Note: the PDK is modified. The flow below ran on IHP SG13G2 with a modified .lib file, in which the cells' delays, pin capacitances and power were randomly rescaled. The results are therefore not those of the original IHP SG13G2. The other PDK files (.lef, .gds, wire RC) are unchanged.

==> config.mk <==
export PLATFORM = ihp-sg13g2
export DESIGN_NAME = ir_nec_decoder_ctrl_flat
export DESIGN_NICKNAME = d
export VERILOG_FILES = /design/src/rtl/ir_nec_decoder_ctrl_if.sv /design/src/rtl/ir_nec_decoder_ctrl.sv /design/src/flat_wrapper.sv
export SDC_FILE = /design/constraint.sdc
export NUM_CORES = 1
export LEC_CHECK = 0
export BUFFER_PORTS_ARGS = -buffer_cell sg13g2_buf_2
export CORE_ASPECT_RATIO = 1.75
export CORE_MARGIN = 24
export CORE_UTILIZATION = 61
export CTS_BUF_LIST = sg13g2_buf_8
export CTS_CLUSTER_DIAMETER = 60
export CTS_CLUSTER_SIZE = 6
export DETAILED_ROUTE_END_ITERATION = 8
export GPL_ROUTABILITY_DRIVEN = 0
export LIB_FILES = /design/modified/sg13g2_stdcell_typ_1p20V_25C.lib
export PLACE_DENSITY_LB_ADDON = 0.2
export SYNTH_ARGS = -nofsm -noshare
export SYNTH_HDL_FRONTEND = slang
export SYNTH_SLANG_ARGS = --single-unit
==> constraint.sdc <==
create_clock -name CLOCK_50 -period 2.02 [get_ports CLOCK_50]
set_input_delay 0.404 -clock CLOCK_50 [delete_from_list [all_inputs] [get_ports CLOCK_50]]
set_output_delay 0.404 -clock CLOCK_50 [all_outputs]
set_load 0.03 [all_outputs]
==> src/rtl/ir_nec_decoder_ctrl_if.sv <==
// rtl/ir_nec_decoder_ctrl_if.sv - IR edge-flag inputs and decoded NEC frame outputs
interface ir_nec_decoder_ctrl_if;
    logic        ir_pos_flag;
    logic        ir_neg_flag;
    logic [31:0] ir_data;
    logic        data_valid;
    logic        repeat_valid;
    logic [7:0]  repeat_cnt;
    logic        frame_err;
    logic        busy;

    modport master (
        output ir_pos_flag, ir_neg_flag,
        input  ir_data, data_valid, repeat_valid, repeat_cnt, frame_err, busy
    );

    modport slave (
        input  ir_pos_flag, ir_neg_flag,
        output ir_data, data_valid, repeat_valid, repeat_cnt, frame_err, busy
    );
endinterface

==> src/rtl/ir_nec_decoder_ctrl.sv <==
// rtl/ir_nec_decoder_ctrl.sv - NEC IR frame decoder driven by IRDA_RXD edge flags
module ir_nec_decoder_ctrl #(
    parameter int unsigned LEAD_LOW_MIN  = 400000,
    parameter int unsigned LEAD_LOW_MAX  = 500000,
    parameter int unsigned LEAD_HIGH_MIN = 200000,
    parameter int unsigned LEAD_HIGH_MAX = 250000,
    parameter int unsigned RPT_HIGH_MIN  = 100000,
    parameter int unsigned RPT_HIGH_MAX  = 125000,
    parameter int unsigned BIT_LOW_MIN   = 20000,
    parameter int unsigned BIT_LOW_MAX   = 36000,
    parameter int unsigned ZERO_HIGH_MAX = 45000,
    parameter int unsigned ONE_HIGH_MIN  = 70000,
    parameter int unsigned ONE_HIGH_MAX  = 100000,
    parameter int unsigned TIMEOUT       = 600000,
    parameter bit          CHECK_CMD     = 1'b1
) (
    input  logic                 CLOCK_50,
    input  logic                 rst_n,
    ir_nec_decoder_ctrl_if.slave ir_bus
);
    typedef enum logic [2:0] {
        S_IDLE,
        S_LEAD_LOW,
        S_LEAD_HIGH,
        S_BIT_LOW,
        S_BIT_HIGH,
        S_STOP
    } state_t;

    localparam logic [19:0] C_LEAD_LOW_MIN  = 20'(LEAD_LOW_MIN);
    localparam logic [19:0] C_LEAD_LOW_MAX  = 20'(LEAD_LOW_MAX);
    localparam logic [19:0] C_LEAD_HIGH_MIN = 20'(LEAD_HIGH_MIN);
    localparam logic [19:0] C_LEAD_HIGH_MAX = 20'(LEAD_HIGH_MAX);
    localparam logic [19:0] C_RPT_HIGH_MIN  = 20'(RPT_HIGH_MIN);
    localparam logic [19:0] C_RPT_HIGH_MAX  = 20'(RPT_HIGH_MAX);
    localparam logic [19:0] C_BIT_LOW_MIN   = 20'(BIT_LOW_MIN);
    localparam logic [19:0] C_BIT_LOW_MAX   = 20'(BIT_LOW_MAX);
    localparam logic [19:0] C_ZERO_HIGH_MAX = 20'(ZERO_HIGH_MAX);
    localparam logic [19:0] C_ONE_HIGH_MIN  = 20'(ONE_HIGH_MIN);
    localparam logic [19:0] C_ONE_HIGH_MAX  = 20'(ONE_HIGH_MAX);
    localparam logic [19:0] C_TIMEOUT       = 20'(TIMEOUT);

    state_t      r_state,        w_state_nxt;
    logic [19:0] r_cnt,          w_cnt_nxt;
    logic [31:0] r_sreg,         w_sreg_nxt;
    logic [4:0]  r_bit_idx,      w_bit_idx_nxt;
    logic        r_is_rpt,       w_is_rpt_nxt;
    logic        r_has_frame,    w_has_frame_nxt;
    logic [31:0] r_ir_data,      w_ir_data_nxt;
    logic        r_data_valid,   w_data_valid_nxt;
    logic        r_repeat_valid, w_repeat_valid_nxt;
    logic [7:0]  r_repeat_cnt,   w_repeat_cnt_nxt;
    logic        r_frame_err,    w_frame_err_nxt;

    logic w_pos;
    logic w_neg;
    logic w_edge;
    logic w_want_pos;
    logic w_timeout;
    logic w_is_zero;
    logic w_is_one;
    logic w_check_ok;
    logic w_err;

    function automatic logic in_win(input logic [19:0] v, input logic [19:0] lo, input logic [19:0] hi);
        return (v >= lo) && (v <= hi);
    endfunction

    // Simultaneous pos+neg is a glitch: neither flag counts as an edge.
    assign w_pos      = ir_bus.ir_pos_flag & ~ir_bus.ir_neg_flag;
    assign w_neg      = ir_bus.ir_neg_flag & ~ir_bus.ir_pos_flag;
    assign w_edge     = w_pos | w_neg;
    assign w_want_pos = (r_state == S_LEAD_LOW) || (r_state == S_BIT_LOW) || (r_state == S_STOP);
    // Fires one cycle early so frame_err coincides with cnt reaching TIMEOUT.
    assign w_timeout  = (r_state != S_IDLE) && (r_cnt == C_TIMEOUT - 20'd1);
    assign w_is_zero  = in_win(r_cnt, C_BIT_LOW_MIN, C_ZERO_HIGH_MAX);
    assign w_is_one   = in_win(r_cnt, C_ONE_HIGH_MIN, C_ONE_HIGH_MAX);
    assign w_check_ok = !CHECK_CMD || (r_sreg[31:24] == ~r_sreg[23:16]);

    always_comb begin
        w_state_nxt        = r_state;
        w_cnt_nxt          = (r_cnt >= C_TIMEOUT) ? C_TIMEOUT : r_cnt + 20'd1;
        w_sreg_nxt         = r_sreg;
        w_bit_idx_nxt      = r_bit_idx;
        w_is_rpt_nxt       = r_is_rpt;
        w_has_frame_nxt    = r_has_frame;
        w_ir_data_nxt      = r_ir_data;
        w_data_valid_nxt   = 1'b0;
        w_repeat_valid_nxt = 1'b0;
        w_repeat_cnt_nxt   = r_repeat_cnt;
        w_frame_err_nxt    = 1'b0;
        w_err              = 1'b0;

        if (r_state == S_IDLE) begin
            if (w_neg) begin
                w_state_nxt  = S_LEAD_LOW;
                w_cnt_nxt    = 20'd0;
                w_is_rpt_nxt = 1'b0;
            end
        end else if (w_edge) begin
            w_cnt_nxt = 20'd0;
            if (w_pos != w_want_pos) begin
                w_err = 1'b1;
            end else begin
                case (r_state)
                    S_LEAD_LOW: begin
                        if (in_win(r_cnt, C_LEAD_LOW_MIN, C_LEAD_LOW_MAX)) w_state_nxt = S_LEAD_HIGH;
                        else                                               w_err       = 1'b1;
                    end
                    S_LEAD_HIGH: begin
                        if (in_win(r_cnt, C_LEAD_HIGH_MIN, C_LEAD_HIGH_MAX)) begin
                            w_state_nxt   = S_BIT_LOW;
                            w_bit_idx_nxt = 5'd0;
                        end else if (in_win(r_cnt, C_RPT_HIGH_MIN, C_RPT_HIGH_MAX)) begin
                            w_state_nxt  = S_STOP;
                            w_is_rpt_nxt = 1'b1;
                        end else begin
                            w_err = 1'b1;
                        end
                    end
                    S_BIT_LOW: begin
                        if (in_win(r_cnt, C_BIT_LOW_MIN, C_BIT_LOW_MAX)) w_state_nxt = S_BIT_HIGH;
                        else                                             w_err       = 1'b1;
                    end
                    S_BIT_HIGH: begin
                        if (w_is_zero || w_is_one) begin
                            w_sreg_nxt = {w_is_one, r_sreg[31:1]};
                            if (r_bit_idx == 5'd31) begin
                                w_state_nxt = S_STOP;
                            end else begin
                                w_bit_idx_nxt = r_bit_idx + 5'd1;
                                w_state_nxt   = S_BIT_LOW;
                            end
                        end else begin
                            w_err = 1'b1;
                        end
                    end
                    S_STOP: begin
                        w_state_nxt = S_IDLE;
                        if (!in_win(r_cnt, C_BIT_LOW_MIN, C_BIT_LOW_MAX)) begin
                            w_err = 1'b1;
                        end else if (r_is_rpt) begin
                            if (r_has_frame) begin
                                w_repeat_valid_nxt = 1'b1;
                                if (r_repeat_cnt != 8'hFF) w_repeat_cnt_nxt = r_repeat_cnt + 8'd1;
                            end else begin
                                w_err = 1'b1;
                            end
                        end else if (w_check_ok) begin
                            w_ir_data_nxt    = r_sreg;
                            w_data_valid_nxt = 1'b1;
                            w_repeat_cnt_nxt = 8'd0;
                            w_has_frame_nxt  = 1'b1;
                        end else begin
                            w_err = 1'b1;
                        end
                    end
                    default: w_err = 1'b1;
                endcase
            end
        end else if (w_timeout) begin
            w_err = 1'b1;
        end

        if (w_err) begin
            w_state_nxt     = S_IDLE;
            w_frame_err_nxt = 1'b1;
        end
    end

    always_ff @(posedge CLOCK_50 or negedge rst_n) begin
        if (!rst_n) begin
            r_state        <= S_IDLE;
            r_cnt          <= 20'd0;
            r_sreg         <= 32'd0;
            r_bit_idx      <= 5'd0;
            r_is_rpt       <= 1'b0;
            r_has_frame    <= 1'b0;
            r_ir_data      <= 32'd0;
            r_data_valid   <= 1'b0;
            r_repeat_valid <= 1'b0;
            r_repeat_cnt   <= 8'd0;
            r_frame_err    <= 1'b0;
        end else begin
            r_state        <= w_state_nxt;
            r_cnt          <= w_cnt_nxt;
            r_sreg         <= w_sreg_nxt;
            r_bit_idx      <= w_bit_idx_nxt;
            r_is_rpt       <= w_is_rpt_nxt;
            r_has_frame    <= w_has_frame_nxt;
            r_ir_data      <= w_ir_data_nxt;
            r_data_valid   <= w_data_valid_nxt;
            r_repeat_valid <= w_repeat_valid_nxt;
            r_repeat_cnt   <= w_repeat_cnt_nxt;
            r_frame_err    <= w_frame_err_nxt;
        end
    end

    assign ir_bus.ir_data      = r_ir_data;
    assign ir_bus.data_valid   = r_data_valid;
    assign ir_bus.repeat_valid = r_repeat_valid;
    assign ir_bus.repeat_cnt   = r_repeat_cnt;
    assign ir_bus.frame_err    = r_frame_err;
    assign ir_bus.busy         = (r_state != S_IDLE);
endmodule

==> src/flat_wrapper.sv <==
// flat-port wrapper written by rule: the top's interface ports become plain ports
module ir_nec_decoder_ctrl_flat 
#(
    parameter int unsigned LEAD_LOW_MIN  = 400000,
    parameter int unsigned LEAD_LOW_MAX  = 500000,
    parameter int unsigned LEAD_HIGH_MIN = 200000,
    parameter int unsigned LEAD_HIGH_MAX = 250000,
    parameter int unsigned RPT_HIGH_MIN  = 100000,
    parameter int unsigned RPT_HIGH_MAX  = 125000,
    parameter int unsigned BIT_LOW_MIN   = 20000,
    parameter int unsigned BIT_LOW_MAX   = 36000,
    parameter int unsigned ZERO_HIGH_MAX = 45000,
    parameter int unsigned ONE_HIGH_MIN  = 70000,
    parameter int unsigned ONE_HIGH_MAX  = 100000,
    parameter int unsigned TIMEOUT       = 600000,
    parameter bit          CHECK_CMD     = 1'b1
)
  (CLOCK_50, rst_n, ir_bus_ir_pos_flag, ir_bus_ir_neg_flag, ir_bus_ir_data, ir_bus_data_valid, ir_bus_repeat_valid, ir_bus_repeat_cnt, ir_bus_frame_err, ir_bus_busy);
  ir_nec_decoder_ctrl_if ir_bus_i ();
  input  logic CLOCK_50;
  input  logic rst_n;
  input wire logic [$bits(ir_bus_i.ir_pos_flag)-1:0] ir_bus_ir_pos_flag;
  input wire logic [$bits(ir_bus_i.ir_neg_flag)-1:0] ir_bus_ir_neg_flag;
  output wire logic [$bits(ir_bus_i.ir_data)-1:0] ir_bus_ir_data;
  output wire logic [$bits(ir_bus_i.data_valid)-1:0] ir_bus_data_valid;
  output wire logic [$bits(ir_bus_i.repeat_valid)-1:0] ir_bus_repeat_valid;
  output wire logic [$bits(ir_bus_i.repeat_cnt)-1:0] ir_bus_repeat_cnt;
  output wire logic [$bits(ir_bus_i.frame_err)-1:0] ir_bus_frame_err;
  output wire logic [$bits(ir_bus_i.busy)-1:0] ir_bus_busy;
  assign ir_bus_i.ir_pos_flag = ir_bus_ir_pos_flag;
  assign ir_bus_i.ir_neg_flag = ir_bus_ir_neg_flag;
  assign ir_bus_ir_data = ir_bus_i.ir_data;
  assign ir_bus_data_valid = ir_bus_i.data_valid;
  assign ir_bus_repeat_valid = ir_bus_i.repeat_valid;
  assign ir_bus_repeat_cnt = ir_bus_i.repeat_cnt;
  assign ir_bus_frame_err = ir_bus_i.frame_err;
  assign ir_bus_busy = ir_bus_i.busy;
  ir_nec_decoder_ctrl #(.LEAD_LOW_MIN(LEAD_LOW_MIN), .LEAD_LOW_MAX(LEAD_LOW_MAX), .LEAD_HIGH_MIN(LEAD_HIGH_MIN), .LEAD_HIGH_MAX(LEAD_HIGH_MAX), .RPT_HIGH_MIN(RPT_HIGH_MIN), .RPT_HIGH_MAX(RPT_HIGH_MAX), .BIT_LOW_MIN(BIT_LOW_MIN), .BIT_LOW_MAX(BIT_LOW_MAX), .ZERO_HIGH_MAX(ZERO_HIGH_MAX), .ONE_HIGH_MIN(ONE_HIGH_MIN), .ONE_HIGH_MAX(ONE_HIGH_MAX), .TIMEOUT(TIMEOUT), .CHECK_CMD(CHECK_CMD)) u_core (.CLOCK_50(CLOCK_50), .rst_n(rst_n), .ir_bus(ir_bus_i));
endmodule
==> ihp-sg13g2_excerpts/config.mk <==
# Some lines of ihp-sg13g2/config.mk
# A value set with ?= is a default, which the design's own settings replace.
export DONT_USE_CELLS += \
sg13g2_lgcp_1 \
sg13g2_sighold \
sg13g2_slgcp_1 \
sg13g2_dfrbp_2
export IO_PLACER_V ?= Metal2
export IO_PLACER_H ?= Metal3
export MIN_ROUTING_LAYER    ?= Metal2
export MAX_ROUTING_LAYER    ?= Metal5
==> ihp-sg13g2_excerpts/tech.lef <==
# Some lines of ihp-sg13g2/lef/sg13g2_tech.lef
LAYER Metal1
  TYPE ROUTING ;
  DIRECTION HORIZONTAL ;
  PITCH 0.42 ;
  WIDTH 0.16 ;
END Metal1
LAYER Metal2
  TYPE ROUTING ;
  DIRECTION VERTICAL ;
  PITCH 0.48 ;
  WIDTH 0.20 ;
END Metal2
LAYER Metal3
  TYPE ROUTING ;
  DIRECTION HORIZONTAL ;
  PITCH 0.42 ;
  WIDTH 0.20 ;
END Metal3
LAYER Metal4
  TYPE ROUTING ;
  DIRECTION VERTICAL ;
  PITCH 0.48 ;
  WIDTH 0.20 ;
END Metal4
LAYER Metal5
  TYPE ROUTING ;
  DIRECTION HORIZONTAL ;
  PITCH 0.42 ;
  WIDTH 0.20 ;
END Metal5
# Some lines of ihp-sg13g2/lef/sg13g2_stdcell.lef
SITE CoreSite
  CLASS CORE ;
  SIZE 0.48 BY 3.78 ;
END CoreSite
==> ihp-sg13g2_excerpts/setRC.tcl <==
# Some lines of ihp-sg13g2/setRC.tcl
# Resistance in kohm and capacitance in pF, per um of wire. Final timing uses extracted values instead.
set_layer_rc -layer Metal2 -resistance 2.53519E-03 -capacitance 1.69121E-04
set_layer_rc -layer Metal3 -resistance 1.54329E-03 -capacitance 1.82832E-04
set_layer_rc -layer Metal4 -resistance 6.31424E-04 -capacitance 1.66454E-04
set_layer_rc -layer Metal5 -resistance 6.84051E-04 -capacitance 8.57431E-05
set_wire_rc -signal -resistance 2.07259E-03 -capacitance 1.73072E-04
set_wire_rc -clock -resistance 2.48603E-03 -capacitance 1.44812E-04
==> ihp-sg13g2_excerpts/modified/cells.lib <==
/* Modified .lib (not the original IHP SG13G2 values) */
/* Excerpt of the modified library that the flow read. It holds, for a selection of cell families,
   the type with the most total area after synthesis of the first run. Some cells of the worst setup
   path after synthesis of the first run are included. Delay tables are given for some arcs of that
   path, cut to the rows and columns near its slews and loads. Of an arc's conditions, only those
   that set its delay on the path are kept. Further tables are examples, with their first few index
   points only. Other cells, attributes and tables are omitted. */
/* /design/modified/sg13g2_stdcell_typ_1p20V_25C.lib (modified) */
library (sg13g2_stdcell_typ_1p20V_25C) {
  delay_model : table_lookup;
  capacitive_load_unit (1,pf);
  leakage_power_unit : "1pW";
  time_unit : "1ns";
  voltage_unit : "1V";
  nom_voltage : 1.2;
  power_lut_template (POWER_7x7ds1) {
    variable_1 : input_transition_time;
    variable_2 : total_output_net_capacitance;
  }
  lu_table_template (TIMING_DELAY_7x7ds1) {
    variable_1 : input_net_transition;
    variable_2 : total_output_net_capacitance;
  }
  power_lut_template (passive_POWER_7x1ds1) {
    variable_1 : input_transition_time;
  }
  cell (sg13g2_a21oi_1) {
    area : 9.072;
    cell_leakage_power : 119.056;
    pin (Y) {
      direction : "output";
      function : "!((A1*A2)+B1)";
      timing () {
        related_pin : "A1";
        timing_sense : negative_unate;
        timing_type : combinational;
        cell_rise (TIMING_DELAY_7x7ds1) {
          index_1 ("0.0186, 0.0966");
          index_2 ("0.001, 0.0234, 0.039");
          values ( \
            "0.0497248, 0.189425, 0.28486", \
            "0.0770067, 0.223832, 0.319716" \
          );
        }
      }
    }
    pin (A1) {
      direction : "input";
      capacitance : 0.00367698;
    }
    pin (A2) {
      direction : "input";
      capacitance : 0.00372038;
    }
    pin (B1) {
      direction : "input";
      capacitance : 0.00351151;
    }
  }
  cell (sg13g2_and2_1) {
    area : 9.072;
    cell_leakage_power : 94.9509;
    pin (X) {
      direction : "output";
      function : "(A*B)";
      timing () {
        related_pin : "A";
        timing_sense : positive_unate;
        timing_type : combinational;
        cell_fall (TIMING_DELAY_7x7ds1) {
          index_1 ("0.0186, 0.0966");
          index_2 ("0.001, 0.0234");
          values ( \
            "0.0648376, 0.129143", \
            "0.103428, 0.169336" \
          );
        }
      }
    }
    pin (A) {
      direction : "input";
      capacitance : 0.00259341;
    }
    pin (B) {
      direction : "input";
      capacitance : 0.00258684;
    }
  }
  cell (sg13g2_buf_4) {
    area : 14.5152;
    pin (X) {
      direction : "output";
      function : "A";
      timing () {
        related_pin : "A";
        timing_sense : positive_unate;
        timing_type : combinational;
        cell_fall (TIMING_DELAY_7x7ds1) {
          index_1 ("0.0186, 0.0966");
          index_2 ("0.001, 0.0936");
          values ( \
            "0.092418, 0.187436", \
            "0.147771, 0.244281" \
          );
        }
      }
    }
    pin (A) {
      direction : "input";
      capacitance : 0.00322087;
    }
  }
  cell (sg13g2_buf_8) {
    area : 23.5872;
    cell_leakage_power : 692.69;
    pin (X) {
      direction : "output";
      function : "A";
    }
    pin (A) {
      direction : "input";
      capacitance : 0.00745223;
    }
  }
  cell (sg13g2_dfrbpq_1) {
    area : 48.9888;
    cell_leakage_power : 479.885;
    pin (Q) {
      direction : "output";
      function : "IQ";
      timing () {
        related_pin : "CLK";
        timing_sense : non_unate;
        timing_type : rising_edge;
        cell_fall (TIMING_DELAY_7x7ds1) {
          index_1 ("0.0186, 0.0966");
          index_2 ("0.001, 0.0234");
          values ( \
            "0.124971, 0.169386", \
            "0.155434, 0.199951" \
          );
        }
      }
    }
    pin (CLK) {
      direction : "input";
      capacitance : 0.00249271;
      internal_power () {
        rise_power (passive_POWER_7x1ds1) {
          index_1 ("0.0186, 0.0966");
          values ( \
            "0.0119305, 0.0115133" \
          );
        }
      }
    }
    pin (D) {
      direction : "input";
      capacitance : 0.00127766;
    }
    pin (RESET_B) {
      direction : "input";
      capacitance : 0.00457799;
    }
    ff (IQ,IQN) {
      clear : "RESET_B'";
      clocked_on : "CLK";
      next_state : "D";
    }
  }
  cell (sg13g2_inv_1) {
    area : 5.4432;
    cell_leakage_power : 34.0217;
    pin (Y) {
      direction : "output";
      function : "!(A)";
      timing () {
        related_pin : "A";
        timing_sense : negative_unate;
        timing_type : combinational;
        cell_rise (TIMING_DELAY_7x7ds1) {
          index_1 ("0.0186, 0.0966, 0.174");
          index_2 ("0.001, 0.0234");
          values ( \
            "0.0187139, 0.0772562", \
            "0.0362484, 0.115915", \
            "0.045008, 0.146537" \
          );
        }
      }
    }
    pin (A) {
      direction : "input";
      capacitance : 0.00249468;
    }
  }
  cell (sg13g2_mux2_1) {
    area : 18.144;
    cell_leakage_power : 142.877;
    pin (X) {
      direction : "output";
      function : "(!S*A0)+(S*A1)";
      timing () {
        related_pin : "S";
        timing_sense : negative_unate;
        timing_type : combinational;
        when : "(A0 * !A1)";
        cell_fall (TIMING_DELAY_7x7ds1) {
          index_1 ("0.0186, 0.0966");
          index_2 ("0.001, 0.0234");
          values ( \
            "0.177417, 0.261996", \
            "0.22015, 0.304636" \
          );
        }
      }
      internal_power () {
        related_pin : "S";
        rise_power (POWER_7x7ds1) {
          index_1 ("0.0186, 0.0966");
          index_2 ("0.001, 0.0234, 0.039");
          values ( \
            "0.00934907, 0.00974109, 0.00976942", \
            "0.00925499, 0.00962713, 0.00968728" \
          );
        }
      }
    }
    pin (A0) {
      direction : "input";
      capacitance : 0.00241908;
    }
    pin (A1) {
      direction : "input";
      capacitance : 0.00250961;
    }
    pin (S) {
      direction : "input";
      capacitance : 0.00439377;
    }
  }
  cell (sg13g2_nand3_1) {
    area : 9.072;
    cell_leakage_power : 68.0041;
    pin (Y) {
      direction : "output";
      function : "!(A*B*C)";
      internal_power () {
        related_pin : "C";
        rise_power (POWER_7x7ds1) {
          index_1 ("0.0186, 0.0966");
          index_2 ("0.001, 0.0234, 0.039");
          values ( \
            "0.00295703, 0.00297202, 0.00292221", \
            "0.00269009, 0.00283787, 0.00283058" \
          );
        }
      }
    }
    pin (A) {
      direction : "input";
      capacitance : 0.00305256;
    }
    pin (B) {
      direction : "input";
      capacitance : 0.00319006;
    }
    pin (C) {
      direction : "input";
      capacitance : 0.00315792;
    }
  }
  cell (sg13g2_nand4_1) {
    area : 10.8864;
    pin (Y) {
      direction : "output";
      function : "!(A*B*C*D)";
      timing () {
        related_pin : "D";
        timing_sense : negative_unate;
        timing_type : combinational;
        cell_fall (TIMING_DELAY_7x7ds1) {
          index_1 ("0.0186, 0.0966, 0.174");
          index_2 ("0.001, 0.0234");
          values ( \
            "0.111161, 0.349593", \
            "0.145784, 0.38858", \
            "0.16951, 0.420004" \
          );
        }
      }
    }
    pin (A) {
      direction : "input";
      capacitance : 0.00304329;
    }
    pin (B) {
      direction : "input";
      capacitance : 0.00319096;
    }
    pin (C) {
      direction : "input";
      capacitance : 0.00321081;
    }
    pin (D) {
      direction : "input";
      capacitance : 0.0031793;
    }
  }
  cell (sg13g2_nor2_1) {
    area : 7.2576;
    cell_leakage_power : 72.1434;
    pin (Y) {
      direction : "output";
      function : "!(A+B)";
    }
    pin (A) {
      direction : "input";
      capacitance : 0.00297987;
    }
    pin (B) {
      direction : "input";
      capacitance : 0.00286068;
    }
  }
  cell (sg13g2_nor3_2) {
    area : 16.3296;
    pin (Y) {
      direction : "output";
      function : "!(A+B+C)";
      timing () {
        related_pin : "A";
        timing_sense : negative_unate;
        timing_type : combinational;
        cell_rise (TIMING_DELAY_7x7ds1) {
          index_1 ("0.0186, 0.0966");
          index_2 ("0.001, 0.0468, 0.078");
          values ( \
            "0.0565545, 0.222356, 0.333581", \
            "0.0768612, 0.244516, 0.356144" \
          );
        }
      }
    }
    pin (A) {
      direction : "input";
      capacitance : 0.0056445;
    }
    pin (B) {
      direction : "input";
      capacitance : 0.00563676;
    }
    pin (C) {
      direction : "input";
      capacitance : 0.00546041;
    }
  }
  cell (sg13g2_o21ai_1) {
    area : 9.072;
    cell_leakage_power : 111.443;
    pin (Y) {
      direction : "output";
      function : "!((A1+A2)*B1)";
      timing () {
        related_pin : "A2";
        timing_sense : negative_unate;
        timing_type : combinational;
        cell_fall (TIMING_DELAY_7x7ds1) {
          index_1 ("0.0186, 0.0966, 0.174");
          index_2 ("0.001, 0.0234");
          values ( \
            "0.0397156, 0.13501", \
            "0.0631913, 0.170428", \
            "0.076024, 0.199629" \
          );
        }
      }
    }
    pin (A1) {
      direction : "input";
      capacitance : 0.00293325;
    }
    pin (A2) {
      direction : "input";
      capacitance : 0.00290632;
    }
    pin (B1) {
      direction : "input";
      capacitance : 0.00279238;
    }
  }
  cell (sg13g2_or4_1) {
    area : 14.5152;
    cell_leakage_power : 88.1174;
    pin (X) {
      direction : "output";
      function : "(A+B+C+D)";
      timing () {
        related_pin : "A";
        timing_sense : positive_unate;
        timing_type : combinational;
        cell_rise (TIMING_DELAY_7x7ds1) {
          index_1 ("0.0186, 0.0966");
          index_2 ("0.001, 0.0234");
          values ( \
            "0.072954, 0.148166", \
            "0.11948, 0.194527" \
          );
        }
      }
    }
    pin (A) {
      direction : "input";
      capacitance : 0.00266549;
    }
    pin (B) {
      direction : "input";
      capacitance : 0.00257206;
    }
    pin (C) {
      direction : "input";
      capacitance : 0.00253832;
    }
    pin (D) {
      direction : "input";
      capacitance : 0.00245376;
    }
  }
  cell (sg13g2_xnor2_1) {
    area : 14.5152;
    cell_leakage_power : 171.395;
    pin (Y) {
      direction : "output";
      function : "!(A^B)";
      timing () {
        related_pin : "A";
        timing_sense : non_unate;
        timing_type : combinational;
        cell_rise (TIMING_DELAY_7x7ds1) {
          index_1 ("0.0186, 0.0966");
          index_2 ("0.001, 0.0234, 0.039");
          values ( \
            "0.0614676, 0.210649, 0.312272", \
            "0.0925897, 0.246999, 0.349033" \
          );
        }
      }
    }
    pin (A) {
      direction : "input";
      capacitance : 0.00573423;
    }
    pin (B) {
      direction : "input";
      capacitance : 0.00519008;
    }
  }
}
# results with the modified .lib
After elaboration in Yosys (flattened, before gate mapping)
Cells that the tools add are included.
{ "classes": {"n_eq_ne": 24, "add_sub_neg": 3, "reduce_logical": 25, "magnitude_cmp": 12, "mux": 60, "bitwise": 9} }
{ "op_table": {"columns": ["op", "n"], "rows": [
  ["$mux 20", 4],
  ["$ge 20x17->1 const B", 2],
  ["$le 20x16->1 const B", 2],
  ["$le 20x17->1 const B", 2],
  ["$mux 1", 35],
  ["$mux 3", 11],
  ["$mux 8", 4],
  ["$add 20x1->20 const B", 1],
  ["$eq 20x20->1 const B", 1],
  ["$ge 20x15->1 const B", 1],
  ["$ge 20x18->1 const B", 1],
  ["$ge 20x19->1 const B", 1],
  ["$ge 20x20->1 const B", 1],
  ["$le 20x18->1 const B", 1],
  ["$le 20x19->1 const B", 1],
  ["$reduce_and 8->1", 2],
  ["$mux 5", 3],
  ["$pmux 3 s5", 1],
  ["$reduce_and 7->1", 2],
  ["$ne 2x1->1 const B", 5],
  ["$pmux 5 s2", 1],
  ["$reduce_bool 2->1", 5],
  ["$add 8x1->8 const B", 1],
  ["$eq 8x8->1", 1],
  ["other kinds (24)", 44]
]} }
{ "totals": {"reg_bits": 105, "word_cells": 144, "in_bits": 4, "out_inout_bits": 44} }

Depth between registers and ports, before layout
Gate-level depths: netlist of the first run.
{ "logic_depth": {"word_depth": 11, "mapped_depth": 11, "depth_no_buf": 7} }

Worst setup path after synthesis of the first run
Ideal clock, no wire load.
{ "synth_path": {"path_type": "reg2reg", "start": "register u_core.r_cnt[0]", "end": "register u_core.r_sreg[30]", "required_time_ns": 1.919, "setup_time_ns": 0.101, "path_stages_with_launch": 12, "path_buffers": 4, "path_slack_ns": 0.355, "synth_period_minus_slack_ns": 1.665, "arrival_time_ns": 1.564, "path_cell_list": "dfrbpq_1 -> buf_8 -> nor3_2 -> nand4_1 -> nor4_1 -> o21ai_1 -> buf_4 -> and2_1 -> buf_4 -> nor2_2 -> buf_8 -> mux2_1"} }
{ "synth_between": {"elab_chain_cells": 4, "word_cells_on_any_way": 8, "classes_between": "order compare (4); reduce/logical (4)"} }
{ "synth_rtl": {"columns": ["element", "line_no", "rtl"], "rows": [
  ["start: declaration", "ir_nec_decoder_ctrl.sv:44", "logic [19:0] r_cnt, w_cnt_nxt;"],
  ["start signal: assignment", "ir_nec_decoder_ctrl.sv:186", "r_cnt <= w_cnt_nxt;"],
  ["$ge 20x15->1, or another cell as far along", "ir_nec_decoder_ctrl.sv:66", "return (v >= lo) && (v <= hi);"],
  ["$logic_and 1x1->1", "ir_nec_decoder_ctrl.sv:66", null],
  ["$logic_or 1x1->1 *", "ir_nec_decoder_ctrl.sv:126", "if (w_is_zero || w_is_one) begin"],
  ["$reduce_and 5->1 (no source line) *", null, null],
  ["end signal: assignment", "ir_nec_decoder_ctrl.sv:187", "r_sreg <= w_sreg_nxt;"],
  ["end: declaration", "ir_nec_decoder_ctrl.sv:45", "logic [31:0] r_sreg, w_sreg_nxt;"]
]} }
Mark *: on every way between the ends. The rest lies on a longest branch, timed or not.
A chain may end at the register's enable or synchronous reset.

Final worst setup path of the first run
{ "layout_path": {"start": "register u_core.r_cnt[0]", "end": "register u_core.r_ir_data[6], in the netlist u_core.ir_bus.ir_data[6]"} }
{ "layout_between": {"elab_chain_cells": 3, "word_cells_on_any_way": 4, "classes_between": "order compare (2); reduce/logical (2)"} }
{ "layout_rtl": {"columns": ["element", "line_no", "rtl"], "rows": [
  ["$ge 20x15->1 / $le 20x16->1 (equally long branches)", "ir_nec_decoder_ctrl.sv:66", null],
  ["$logic_and 1x1->1 *", "ir_nec_decoder_ctrl.sv:66", null],
  ["$reduce_and 7->1 (no source line) *", null, null],
  ["end signal: assignment", "ir_nec_decoder_ctrl.sv:191", "r_ir_data <= w_ir_data_nxt;"],
  ["end: declaration", "ir_nec_decoder_ctrl.sv:49", "logic [31:0] r_ir_data, w_ir_data_nxt;"]
]} }
Marks and branches as above.

Cells and area after synthesis of the first run, for the excerpt's cell types
{ "synth_cells_by_type": {"columns": ["cell_type", "n", "area_um2"], "rows": [
  ["dfrbpq_1", 105, 5143.8],
  ["mux2_1", 64, 1161.2],
  ["nand3_1", 32, 290.3],
  ["xnor2_1", 15, 217.7],
  ["buf_8", 9, 212.3],
  ["nor2_1", 29, 210.5],
  ["o21ai_1", 23, 208.7],
  ["a21oi_1", 21, 190.5],
  ["buf_4", 10, 145.2],
  ["and2_1", 14, 127.0],
  ["nand4_1", 10, 108.9],
  ["or4_1", 7, 101.6],
  ["inv_1", 15, 81.6],
  ["nor3_2", 1, 16.3],
  ["types not in the excerpt (18)", 176, 1855.9],
  ["total", 531, 10071.5]
]} }

Cell delays on the worst setup path before layout of the first run
Ideal clock, no wire load.
{ "synth_launch": {"path_type": "reg2reg", "launch_clk_at_ns": 0.0000} }
{ "synth_arcs": {"columns": ["cell_type", "pins", "edge_in_out", "in_slew_ns", "output_load_pF", "arc_delay_ns", "out_arrival_ns"], "rows": [
  ["dfrbpq_1", "CLK -> Q", "rise -> fall", 0.0000, 0.0073, 0.1302, 0.1302],
  ["buf_8", "A -> X", "fall -> fall", 0.0264, 0.0255, 0.1116, 0.2419],
  ["nor3_2", "A -> Y", "fall -> rise", 0.0376, 0.0069, 0.0828, 0.3247],
  ["nand4_1", "D -> Y", "rise -> fall", 0.0681, 0.0089, 0.2183, 0.5430],
  ["nor4_1", "B -> Y", "fall -> rise", 0.1830, 0.0031, 0.1453, 0.6883],
  ["o21ai_1", "A2 -> Y", "rise -> fall", 0.1046, 0.0031, 0.0747, 0.7630],
  ["buf_4", "A -> X", "fall -> fall", 0.0404, 0.0158, 0.1231, 0.8861],
  ["and2_1", "A -> X", "fall -> fall", 0.0412, 0.0031, 0.0820, 0.9681],
  ["buf_4", "A -> X", "fall -> fall", 0.0270, 0.0168, 0.1146, 1.0827],
  ["nor2_2", "A -> Y", "fall -> rise", 0.0417, 0.0272, 0.1023, 1.1850],
  ["buf_8", "A -> X", "rise -> rise", 0.1270, 0.0443, 0.1787, 1.3637],
  ["mux2_1", "S -> X", "rise -> fall", 0.0589, 0.0013, 0.2006, 1.5643]
]} }
{ "synth_path_end": {"arrival_time_ns": 1.5643, "required_time_ns": 1.9189, "path_slack_ns": 0.3546} }

# results with the modified .lib
==> results.txt, run 1 <==
The run finished, with violations left. The final reports fail on max-fanout violations. The slowest stage of the critical path is the sg13g2_nand4_1 cell. Ranked by total cell area, the synthesized netlist is headed by sg13g2_dfrbpq_1 (51%), sg13g2_mux2_1 (12%), sg13g2_nand3_1 (2.9%). The worst register-to-register path has a depth of 8. In the routed design, unresolved DRC markers number 0. Minimum clock period after layout: 1.88 ns.

For hold timing, the worst endpoint is u_core.ir_bus.repeat_cnt[6]$_DFFE_PN0P_. The post-cts hold buffer count came out at 0. Data on the critical path is required at its endpoint by 2.27 ns. The proportion of layout cells with a drive suffix above 1 was 12.5%; the vias per cell was 6.77.

Total via count after detailed routing: 4225. The leftover overflow at the end of global routing is 0, and the remaining antenna violation count after routing is 0. The cell area that synthesis handed to floorplanning was 0.0101 mm². The final critical path takes up 93.1% of the cycle. The buffer depth of the longest clock path is 2, and the peak clock frequency supported by timing is 532 MHz. Setup total negative slack on the finished layout was measured at 0 ns. After synthesis the netlist holds a flip-flop and latch count of 105. The type of the worst setup path is flip-flop to flip-flop. Worst stage delay on the critical path: 0.30 ns. The estimated wirelength of the detail-placed design was 13.5 mm. For this run, the post-layout net count is 623. In this run the worst path has a maximum fanout of 8.

Cell accounting for the most synthesized area: sg13g2_dfrbpq_1. The floorplan step set the die height to 218 µm. The final count of negative-setup-slack endpoints is 0, and the source-to-sink clock delay at the later pin of the worst-skew pair is 0.35 ns. During placement, the flow inserted port buffers numbering 47. The clock drives 105 sinks. CTS H-tree depth: 4. For the number of antenna violations at the first check in global routing, the log shows 0.

Timing analysis after detailed placement gives a worst setup slack of 0.0569 ns. The worst pin sits at a relative slew slack of 87.1%. The sort of element at the start of the critical path was a flip-flop. The number of inserted filler cells in the final layout is 751.

The synthesized instance count is 531, and the total number of placement rows is 44. End of the worst register-to-register path: u_core.ir_bus.ir_data[6]$_DFFE_PN0P_. The first TritonRoute pass finished after 4 iterations.

Clock-pin slew was measured on the worst setup and hold paths at 0.05 ns. For the wire length of the first global-routing pass, the log shows 27.1 mm. The unique cell type count in the Yosys netlist is 32. The signal on the critical path passes through nor3_2, nand4_1, nor4_1, o21ai_1, or2_1, or2_1, buf_1, mux2_1. A synthesized cell averages 19.0 µm². Between clock sinks in the finished design, the worst skew comes to 0.00912 ns.

The min-delay analysis places its worst path in the category flip-flop to flip-flop. The number of nets handed over by synthesis was 535. The logs give 17 for the largest net degree at the start of global routing and 0 for the number of well taps. The number of antenna diodes is 0, and the register area share after synthesis is 51.1%.

Arrival time reported for the critical path endpoint: 2.13 ns. The tools report the setup slack of the worst register-to-register path as 0.14 ns. The clock root buffer is sg13g2_buf_8. IR analysis of the VDD net gives a maximum drop of 5940 µV. TritonCTS built the clock tree.

In this run the biggest area consumer among cell types represents 51.1% of the synthesized area. Clock tree synthesis inserted a total of 17 buffers. The initial cell density of the core came out at 62.5%.

The launch instance of the worst min-delay path is u_core.ir_bus.repeat_cnt[6]$_DFFE_PN0P_. The horizontal extent of the die is 145 µm. Ranked by instance count, the synthesized netlist is headed by sg13g2_dfrbpq_1 (105), sg13g2_mux2_1 (64), sg13g2_nand2_1 (37).

Across all setup checks in the final design, the least slack found is 0.140 ns. The reg-to-reg critical path startpoint is u_core.r_cnt[0]$_DFF_PN0_. Dividing total power by cell area gives a power density of 448 mW/mm². The tools report the hold violation total from the final report as 0. For this design the static power due to leakage is 332 nW.

The floorplan die area was 0.0316 mm². The cell with the most instances after synthesis was sg13g2_dfrbpq_1. The tools report the number of global-route vias before repair as 4106.

The number of max-fanout violations in the final report was 1. The worst hold path passes through 2 cells. The number of synthesis warnings was 1; the core area was 0.0161 mm². In the synthesized netlist the dominant register cell turns out to be sg13g2_dfrbpq_1. The count of boundary I/O pins is 48, and the final-report max-slew violation count is 0. The area growth from synthesis to layout is 6.94%.

For this block, the routed nets add up to 17.0 mm of wire. STA classifies the critical path endpoint as a flip-flop. For the pin with the worst max-slew slack, the measured transition is 0.323 ns. Global routing used 7.54% of the available tracks. The detailed router finished its first iteration with 375 violations.

The per-cell routed wire length was 27.2 µm; the worst hold-check slack was 0.269 ns. For the total of max-cap violations, the log shows 0. Setup repair after global routing left no endpoint under its margin.

Counting stages on the worst path, the most repeated cell is sg13g2_or2_1.
## area by class of cell
| class | instances | area (µm²) | share of cell area, % |
|---|---|---|---|
| Sequential cell | 105 | 5140 | 47.8 |
| Multi-Input combinational cell | 364 | 4150 | 38.5 |
| Timing Repair Buffer | 116 | 960 | 8.91 |
| Clock buffer | 17 | 401 | 3.72 |
| Inverter | 15 | 81.6 | 0.758 |
| Clock inverter | 7 | 38.1 | 0.354 |
## worst max path at each step
stage / from / endpoint / slack, ns / depth (start not counted)
3_5_place_dp: u_core.r_cnt[6]$_DFF_PN0_ / u_core.r_sreg[21]$_DFFE_PN0P_ / 0.06 / 9
3_3_place_gp: u_core.r_cnt[6]$_DFF_PN0_ / u_core.r_sreg[28]$_DFFE_PN0P_ / 0.09 / 9
6_report: u_core.r_cnt[0]$_DFF_PN0_ / u_core.ir_bus.ir_data[6]$_DFFE_PN0P_ / 0.14 / 8
4_1_cts: u_core.r_cnt[6]$_DFF_PN0_ / u_core.r_sreg[21]$_DFFE_PN0P_ / 0.05 / 9
5_1_grt: u_core.r_cnt[9]$_DFF_PN0_ / u_core.r_bit_idx[4]$_DFFE_PN0P_ / 0.0009 / 8
2_1_floorplan: u_core.r_cnt[0]$_DFF_PN0_ / u_core.r_sreg[30]$_DFFE_PN0P_ / 0.35 / 11
## timing repair
item | CTS | global route
setup buffers | 0 | 2
endpoints found under the setup margin | 0 | 49
endpoints found under the hold margin | 0 | 0
resized for setup | 0 | 10
## cell usage in the layout, fill, tap and decap left out
| master | n |
|---|---|
| sg13g2_nor3_1 | 15 |
| sg13g2_mux2_1 | 64 |
| sg13g2_or3_1 | 7 |
| sg13g2_buf_4 | 2 |
| sg13g2_nand2_1 | 37 |
| sg13g2_inv_1 | 22 |
| sg13g2_o21ai_1 | 23 |
| sg13g2_a22oi_1 | 6 |
| sg13g2_nand3b_1 | 5 |
| sg13g2_dfrbpq_1 | 105 |
| sg13g2_a221oi_1 | 5 |
| sg13g2_xor2_1 | 10 |
| sg13g2_nand4_1 | 10 |
| sg13g2_buf_8 | 17 |
| sg13g2_buf_2 | 57 |
| sg13g2_and3_1 | 5 |
| sg13g2_nand3_1 | 32 |
| sg13g2_nand2b_1 | 12 |
| sg13g2_nor3_2 | 1 |
| sg13g2_nor4_1 | 15 |
| sg13g2_or2_1 | 9 |
| sg13g2_and4_1 | 2 |
| sg13g2_or4_1 | 7 |
| sg13g2_nor2_2 | 1 |
| sg13g2_nor2b_1 | 7 |
| sg13g2_xnor2_1 | 15 |
| sg13g2_a21oi_1 | 21 |
| sg13g2_and2_1 | 14 |
| sg13g2_buf_1 | 57 |
| sg13g2_a21o_1 | 12 |
| sg13g2_nor2_1 | 29 |
## where the power goes
group          total [W]  internal, W  switching (W)
Sequential       0.00321      0.00314      0.0000696
Clock            0.00116     0.000705       0.000451
Combinational   0.000463     0.000191       0.000272
Total            0.00483      0.00403       0.000793
## registers in the layout (all words and copies together), names as in the netlist
signal,flops
u_core.r_is_rpt,1
u_core.ir_bus.ir_data,32
u_core.ir_bus.repeat_valid,1
u_core.ir_bus.data_valid,1
u_core.ir_bus.repeat_cnt,8
u_core.r_cnt,20
u_core.r_has_frame,1
u_core.r_sreg,32
u_core.r_bit_idx,5
u_core.r_state,3
u_core.ir_bus.frame_err,1
## layer usage
layer | wire, µm | vias to the layer above | global-route usage, % | share of wire [%]
Metal1 | - | 2114 | - | -
Metal2 | 9510 | 1890 | 21.9 | 56
Metal3 | 6140 | 211 | 9.43 | 36
Metal4 | 1280 | 10 | 0.460 | 7.5
Metal5 | 57 | - | 0 | 0.34
## worst max-delay path: cells and delay by family, from the launching register on
kind | cells | cell delay [ns]
buffers and inverters | 1 | 0.23
and+or+nand+nor | 5 | 1.00
AOI/OAI and AO/OA | 1 | 0.16
muxes | 1 | 0.21
DFF | 1 | 0.20
## kinds of logic after synthesis
family                 share of synthesized area [%]
multiplexers                                    11.5
flip-flops                                      51.1
AO/OA/AOI/OAI                                   6.84
AND/OR/NAND/NOR                                 19.2
XOR/XNOR                                        3.60
buffers and inverters                           7.76
## metrics by stage
stage                     instance area (µm²)  util, %  std cells  total power, W
after floorplan                         10100        -        531         0.00360
after global placement                  10300     63.8        598         0.00370
after detailed placement                10300     63.8        598         0.00371
after CTS                               10700     66.5        622         0.00485
after global routing                    10800     66.8        624         0.00497
final                                   10800     66.8        624         0.00483
(Power assumes the default switching activity.)
==> run 2, diff against run 1 <==
--- a/config.mk
+++ b/config.mk
@@ -5,15 +5,17 @@
 export SDC_FILE = /design/constraint.sdc
 export NUM_CORES = 1
 export LEC_CHECK = 0
+export ABC_AREA = 1
 export BUFFER_PORTS_ARGS = -buffer_cell sg13g2_buf_2
 export CORE_ASPECT_RATIO = 1.75
 export CORE_MARGIN = 24
-export CORE_UTILIZATION = 61
+export CORE_UTILIZATION = 62
 export CTS_BUF_LIST = sg13g2_buf_8
 export CTS_CLUSTER_DIAMETER = 60
 export CTS_CLUSTER_SIZE = 6
 export DETAILED_ROUTE_END_ITERATION = 8
 export GPL_ROUTABILITY_DRIVEN = 0
+export GPL_TIMING_DRIVEN = 0
 export LIB_FILES = /design/modified/sg13g2_stdcell_typ_1p20V_25C.lib
 export PLACE_DENSITY_LB_ADDON = 0.2
 export SYNTH_ARGS = -nofsm -noshare
# results with the modified .lib
==> results.txt, run 2 <==
The run finished, with violations left. The final reports fail on max-fanout violations. The total of max-cap violations was 0. Register share of total power: 62.8%. Synthesis inferred 105 register bits. The number of clock sinks is 105, and the power share of the combinational group is 15.9%. Static leakage: 357 nW. In this run, CTS created clock tree buffers numbering 17.

For the worst-skew pair, the clock arrives at the later sink with an insertion delay of 0.35 ns. The net count of the finished layout is 946. 0 antenna diodes ended up in the layout. In the layout the commonest cells are sg13g2_nor2_1 (201), sg13g2_inv_1 (147), sg13g2_dfrbpq_1 (104), sg13g2_nor3_1 (71), sg13g2_buf_2 (53). Cell internal power was estimated by the tool at 0.00445 W.

The share of total power dissipated in the clock network is 21.3%. Prior to clock tree synthesis, the placed netlist has a worst setup slack of -0.676 ns. From bottom edge to top edge, the die measures 228 µm.

The area growth from synthesis to layout was 13.5%; the peak clock frequency supported by timing was 526 MHz. Data on the critical path is required at its endpoint by 2.28 ns. The longest clock path from root to sink contains 2 buffers. Global routing used 8.60% of the available tracks. The flip-flop cell with the highest count after synthesis is sg13g2_dfrbpq_1. The slowest stage of the critical path belongs to the cell sg13g2_nor3_2. The vias per cell was 5.79; the number of remaining DRC errors was 0. The switching power summed over all nets came out at 0.00108 W.

The final layout contains routed wiring with a total length of 21.1 mm. For the final-report max-slew violation count, the log shows 0. The most common cell in the synthesized netlist is sg13g2_nor2_1.

Summed over all layers, the global routing overflow is 0. The logs give 947 for the final instance count without filler cells and 4 for the CTS H-tree depth. Along the worst path, the maximum fanout reaches 8. The type of the worst setup path is flip-flop to flip-flop.

Counting every net in the synthesized netlist gives 827. The die covers 0.0345 mm². Worst stage delay on the critical path: 0.21 ns. Sequential cells were found to cover 44.6% of the synthesized design area. For this design the top-level I/O count stands at 48. The detailed-routed wire length on Metal3 is 7.34 mm, and the clock transition at the registers of the reported paths is 0.05 ns. The most numerous cell type found on the critical path is sg13g2_nor2_1. After synthesis the cells add up to 0.0115 mm². Dividing the final minimum period by the clock period gives 94.1%.

The detailed router put a total of 12.1 mm of wire on Metal2. Ranked by total cell area, the synthesized netlist is headed by sg13g2_dfrbpq_1 (45%), sg13g2_nor2_1 (13%), sg13g2_inv_1 (6.7%). The number of max-fanout violations in the final report came out at 1. Switching portion of total power: 19.5%. The worst setup path is launched from a flip-flop. After synthesis, the most frequently instantiated cells are sg13g2_nor2_1 (202), sg13g2_inv_1 (141), sg13g2_dfrbpq_1 (105).

Number of synthesis warnings: 1. Data on the critical path arrives at its endpoint at 2.16 ns. Across the VDD grid, the largest voltage drop is 8900 µV. Detailed routing inserted a total of 5482 vias. The biggest area contributor in the post-synthesis netlist is sg13g2_dfrbpq_1. The tools report the largest net degree at the start of global routing as 17. The smallest clock period supported by the final layout is computed as 1.90 ns. The classification of the worst-slack hold path is flip-flop to flip-flop. For the pin with the worst max-slew slack, the measured transition is 0.369 ns. The relative slew slack is 85.3%, and the mean post-synth cell area is 14.0 µm².

In this run the remaining antenna-violating nets after routing total 0. The first TritonRoute pass finished after 5 iterations. Counting tap cells, the placed design contains a total of 907 instances.

In this run, the number of DRC markers left after iteration 0 of detailed routing was 350. Input and output buffers added on the ports amount to 47. In this run the clock root is driven by a sg13g2_buf_8. Cells fill 71.8% of the core in the end. During tapcell insertion the tool placed 0 well taps. In the detailed route, the total length drawn on Metal4 is 1.64 mm. The most common cell after layout, fill and taps aside is sg13g2_nor2_1. Setup violations remaining at the end of the flow were counted as 0. Cells with a size suffix above 1 make up 26.6% of the layout.

Horizontal extent of the die: 151 µm. The run gives 0.0182 mm² as the core area. Hold is met by 0.244 ns. The estimated wirelength of the detail-placed design was 16.6 mm; the wire length of the first global-routing pass was 33.6 mm. In this run, post-CTS hold repair placed 0 buffers. On the final layout, the worst clock skew is 0.00614 ns.

The number of antenna violations at the first check in global routing is 0. The number of global-route vias before repair was 5322. Synthesized instance count: 823.

After floorplanning, the core was divided into 47 placement rows. TritonCTS built the clock tree. In the post-route analysis, the smallest setup slack over all paths is 0.120 ns. The power density over cell area came out at 422 mW/mm². The tools report the initial cell density of the core as 63.2%. The critical path goes through buf_8, buf_16, o21ai_1, a21oi_1, nor2_1, nor2_1, nor2_1, nor2_1, nor3_2, inv_2, nor2_2, inv_2, nor3_2, buf_8, buf_4, a21oi_2, inv_2. Summed over its instances, the top area cell type makes up 44.6% of the synthesized netlist area. Counting distinct cell types in the post-synthesis netlist gives 27. Dividing the detail-routed wire length by the instance count gives 22.3 µm. The kind of capture point of the worst setup path is a flip-flop. The hold violation total from the final report is 0.
-- run 2: cell types whose count changed in the layout (fill, tap and decap cells not counted), sizes merged, moves of 12 or more --
cell,change
nand2b,-12
and2,-12
nor2,+187
buf,+21
mux2,-64
inv,+166
o21ai,-19
nor2b,+54
a21oi,+57
nor3,+64
nand3,-31
-- run 2: what timing repair did --
item | in CTS | in global routing
gates resized for setup | 24 | 30
endpoints found under the setup margin | 61 | 59
setup buffers | 5 | 11
pin swaps | 3 | 5
-- run 2: critical path: cells and delay by family, from the launching register on --
| family | cells | cell delay (ns) |
|---|---|---|
| buffers and inverters | 7 | 0.75 |
| and+or+nand+nor | 7 | 0.51 |
| AOI/OAI and AO/OA | 3 | 0.39 |
| DFF | 1 | 0.16 |
-- run 2: worst paths after layout --
kind	from	end	slack [ns]	cells past startpoint
worst max-delay path	u_core.r_cnt[5]$_DFF_PN0_	u_core.ir_bus.ir_data[2]$_DFFE_PN0P_	0.12	17
min in group asynchronous	rst_n	u_core.r_cnt[9]$_DFF_PN0_	0.51	2
worst max register to register	u_core.r_cnt[5]$_DFF_PN0_	u_core.ir_bus.ir_data[2]$_DFFE_PN0P_	0.12	17
worst min-delay path	u_core.r_cnt[0]$_DFF_PN0_	u_core.r_cnt[0]$_DFF_PN0_	0.24	1
max in group asynchronous	rst_n	u_core.r_sreg[13]$_DFFE_PN0P_	0.41	5
worst min register to register	u_core.r_cnt[0]$_DFF_PN0_	u_core.r_cnt[0]$_DFF_PN0_	0.24	1
-- run 2: final cells by class --
type | instances | area [µm²]
multi-input cells | 500 | 4590
flip-flops and latches | 105 | 5150
repair buffers | 101 | 1080
fillers | 853 | 5150
inverters | 181 | 1070
plain buffers | 36 | 775
clock buffers | 17 | 401
clock inverters | 7 | 38.1
-- run 2: cells by family after synthesis --
logic type      share of synthesized area, %
compound gates                          8.87
xor+xnor                               0.503
buf+inv                                 15.8
flops                                   44.6
simple gates                            30.2
-- run 2: power groups by stage --
stage / Combinational, W / Clock, W / Sequential (W)
after floorplan: 0.000654 / 0 / 0.00350
after global placement: 0.000824 / 0 / 0.00352
after detailed placement: 0.000874 / 0 / 0.00352
after CTS: 0.000880 / 0.00120 / 0.00347
after global routing: 0.000985 / 0.00128 / 0.00349
final: 0.000882 / 0.00118 / 0.00347
-- run 2: layer usage --
metal	share of wire, %	global-route usage [%]	vias up
Metal5	0.076	0	-
Metal4	7.7	0.740	4
Metal3	35	10.7	219
Metal2	57	24.5	2422
Metal1	-	-	2837
-- run 2: per-stage QoR --
step	instance area [µm²]	TNS, ns	power, W
6_report	13100	0	0.00553
3_5_place_dp	12200	-26.31	0.00439
2_1_floorplan	11500	0	0.00416
5_1_grt	13100	-0.0900	0.00575
3_3_place_gp	12000	-26.24	0.00434
4_1_cts	12800	0	0.00555
==> run 3, diff against run 2 <==
--- a/config.mk
+++ b/config.mk
@@ -18,6 +18,8 @@
 export GPL_TIMING_DRIVEN = 0
 export LIB_FILES = /design/modified/sg13g2_stdcell_typ_1p20V_25C.lib
 export PLACE_DENSITY_LB_ADDON = 0.2
+export REMOVE_ABC_BUFFERS = 1
+export SETUP_SLACK_MARGIN = 0.4
 export SYNTH_ARGS = -nofsm -noshare
 export SYNTH_HDL_FRONTEND = slang
 export SYNTH_SLANG_ARGS = --single-unit
# results with the modified .lib
==> results.txt, run 3 (synthesis results as in run 2) <==
The flow ran to the end, but the final reports show violations. The checks that failed: max-fanout violations. Final count of negative-setup-slack endpoints: 0. At the end of the flow, the number of nets in the layout was 943. Relative to the synthesized area, the layout overhead comes to 14.0%. The number of max-fanout violations in the final report came out at 1. For the pin with the worst max-slew slack, the measured transition is 0.365 ns. The final-report max-slew violation count is 0. The number of remaining DRC errors is 0.

Most common cell after layout, fill and taps aside: sg13g2_nor2_1. The total number of placement rows was 47; the hold violation total from the final report was 0. 48 I/O pins were placed. Registers take 0.00516 mm². The worst pin sits at a relative slew slack of 85.4%. The per-cell routed wire length is 24.2 µm. The remaining antenna violation count after routing is 0, and the number of buffers added on ports is 47. Number of search-and-repair iterations in the first detailed-routing pass: 5. The longest clock path from root to sink contains 2 buffers. Leaving out fill and tap cells, the most frequent cells in the layout are sg13g2_nor2_1 (188), sg13g2_inv_1 (145), sg13g2_dfrbpq_1 (94), sg13g2_nor3_1 (64), sg13g2_buf_1 (55). Layer with the highest usage after global routing: Metal2.

The worst hold path belongs to the class flip-flop to flip-flop. Total via count after detailed routing: 5737. The die covers 0.0345 mm². The fraction of the cycle the final worst path needs works out to 83.7%. At the worst endpoint, the arrival time is 1.95 ns. TritonCTS built the clock tree.

The first global-routing pass estimated 34.2 mm of wire. At the later pin of the worst-skew pair, clock insertion delay measures 0.35 ns. Post-detailed-routing wire length: 22.8 mm. Once layout is done, the placed cells without fillers occupy 0.0132 mm². The number of clock sinks was 105. The run gives 0 as the leftover overflow at the end of global routing.

The run gives 8.86% as the overall global routing resource usage. The layout has 831 filler cells. The CTS buffer count was 17; the number of well taps was 0.

After legalization and detailed placement, the total HPWL measured 16.8 mm. The worst hold-check slack was 0.230 ns; the die extent in y was 228 µm. Setup repair after global routing could not meet its margin everywhere.

The tools report the iteration-0 DRC count of the detailed router as 545. Measured along the x axis, the die boundary spans 151 µm. The proportion of layout cells with a drive suffix above 1 came out at 28.6%.

The tools report the final instance count without filler cells as 944. The pre-CTS setup slack was -0.722 ns; the post-placement cell area was 0.0116 mm². Clock-pin slew was measured on the worst setup and hold paths at 0.05 ns. After detailed placement, the design holds a cell count of 881. The initial cell density of the core was 63.2%; the minimum clock period after layout was 1.69 ns. The number of global-route vias before repair was 5209.

Setup slack closes at 0.330 ns. The CTS H-tree depth is 4, and the global-route Metal2 utilization is 25.7%. The worst setup path is captured at a flip-flop. The tools report the global routing usage on Metal3 as 10.4%.

The largest fanout of any net on the critical path was 8; the number of antenna violations at the first check in global routing was 0. In this run the static leakage power is 354 nW. Across the routed clock network, the largest skew measured is 0.00890 ns. The tool flagged a number of max-cap violations equal to 0.

Static timing analysis puts the maximum clock frequency at 592 MHz. Measured on the finished design, the core utilization comes to 72.1%. The region available for standard cell placement spans 0.0182 mm². Entering global routing, the biggest net connects 17 pins. The setup path with the least slack is of type flip-flop to flip-flop. Summing all multi-input logic gate instances after layout gives 0.00474 mm². The run gives 1.08% as the Metal4 demand-to-capacity share in global routing.

The number of antenna diodes in the final layout is 0. The run gives 2.28 ns as the required time at the worst-slack endpoint. The clock root buffer was sg13g2_buf_8.

Power spread over the standard cell area amounts to 423 mW/mm². VDD sags by at most 8830 µV. Dividing the detail-routed via count by the number of cells gives 6.08. The tools report the sort of element at the start of the critical path as a flip-flop.
[run 3: cell count changes in the layout (fill, tap and decap cells not counted), sizes merged]
| cell | before | now |
|---|---|---|
| buf | 154 | 151 |
[run 3: through the flow]
step,setup TNS (ns),power (W)
floorplan,-8.25,0.00412
global placement,-67.07,0.00432
detailed placement,-18.63,0.00438
CTS,0,0.00555
global route,0,0.00576
finish,0,0.00556
[run 3: report_power, final]
| group | switching, W | total (W) | internal, W |
|---|---|---|---|
| registers | 0.000150 | 0.00350 | 0.00335 |
| logic | 0.000492 | 0.000867 | 0.000374 |
| clock network | 0.000487 | 0.00119 | 0.000706 |
[run 3: final cells by class]
cell class                 count  area share (%)
inverter                     181            8.17
multi-input combinational    500            36.1
clock inverter                 7           0.290
timing repair buffer         134            13.2
clock buffer                  17            3.05
sequential                   105            39.3
[run 3: worst paths after layout]
path                                            from                             to  slack [ns]  cells past startpoint
setup / recovery           u_core.r_cnt[8]$_DFF_PN0_   u_core.r_sreg[6]$_DFFE_PN0P_        0.33                     14
setup reg to reg           u_core.r_cnt[8]$_DFF_PN0_   u_core.r_sreg[6]$_DFFE_PN0P_        0.33                     14
hold / removal             u_core.r_cnt[0]$_DFF_PN0_      u_core.r_cnt[0]$_DFF_PN0_        0.23                      1
hold reg to reg            u_core.r_cnt[0]$_DFF_PN0_      u_core.r_cnt[0]$_DFF_PN0_        0.23                      1
min in group asynchronous                      rst_n     u_core.r_cnt[19]$_DFF_PN0_        0.57                      2
max in group asynchronous                      rst_n  u_core.r_sreg[12]$_DFFE_PN0P_        0.69                      4
[run 3: timing repair]
action / CTS / global route
pin swaps: 11 / 19
gates cloned: 0 / 0
hold buffers: 0 / 0
endpoints found under the setup margin: 74 / 86
setup buffers: 18 / 21
resized for setup: 92 / 42
[run 3: metal layers]
metal / wire [µm] / up-vias / part of all wire, %
Metal5: 22 / - / 0.096
Metal4: 2230 / 9 / 9.8
Metal3: 7610 / 276 / 33
Metal2: 13000 / 2616 / 57
Metal1: - / 2836 / -
[run 3: critical path, cell delays in order (launching register included)]
cell and delay (ns):
sg13g2_dfrbpq_2 0.18, sg13g2_buf_1 0.14, sg13g2_nor2_2 0.09, sg13g2_nand4_1 0.19
sg13g2_nor2_1 0.09, sg13g2_nor2_1 0.05, sg13g2_nor2b_2 0.05, sg13g2_nor2_2 0.04
sg13g2_nor4_2 0.11, sg13g2_buf_8 0.18, sg13g2_buf_16 0.12, sg13g2_buf_16 0.11
sg13g2_buf_16 0.11, sg13g2_nor2_2 0.02, sg13g2_a21o_1 0.10
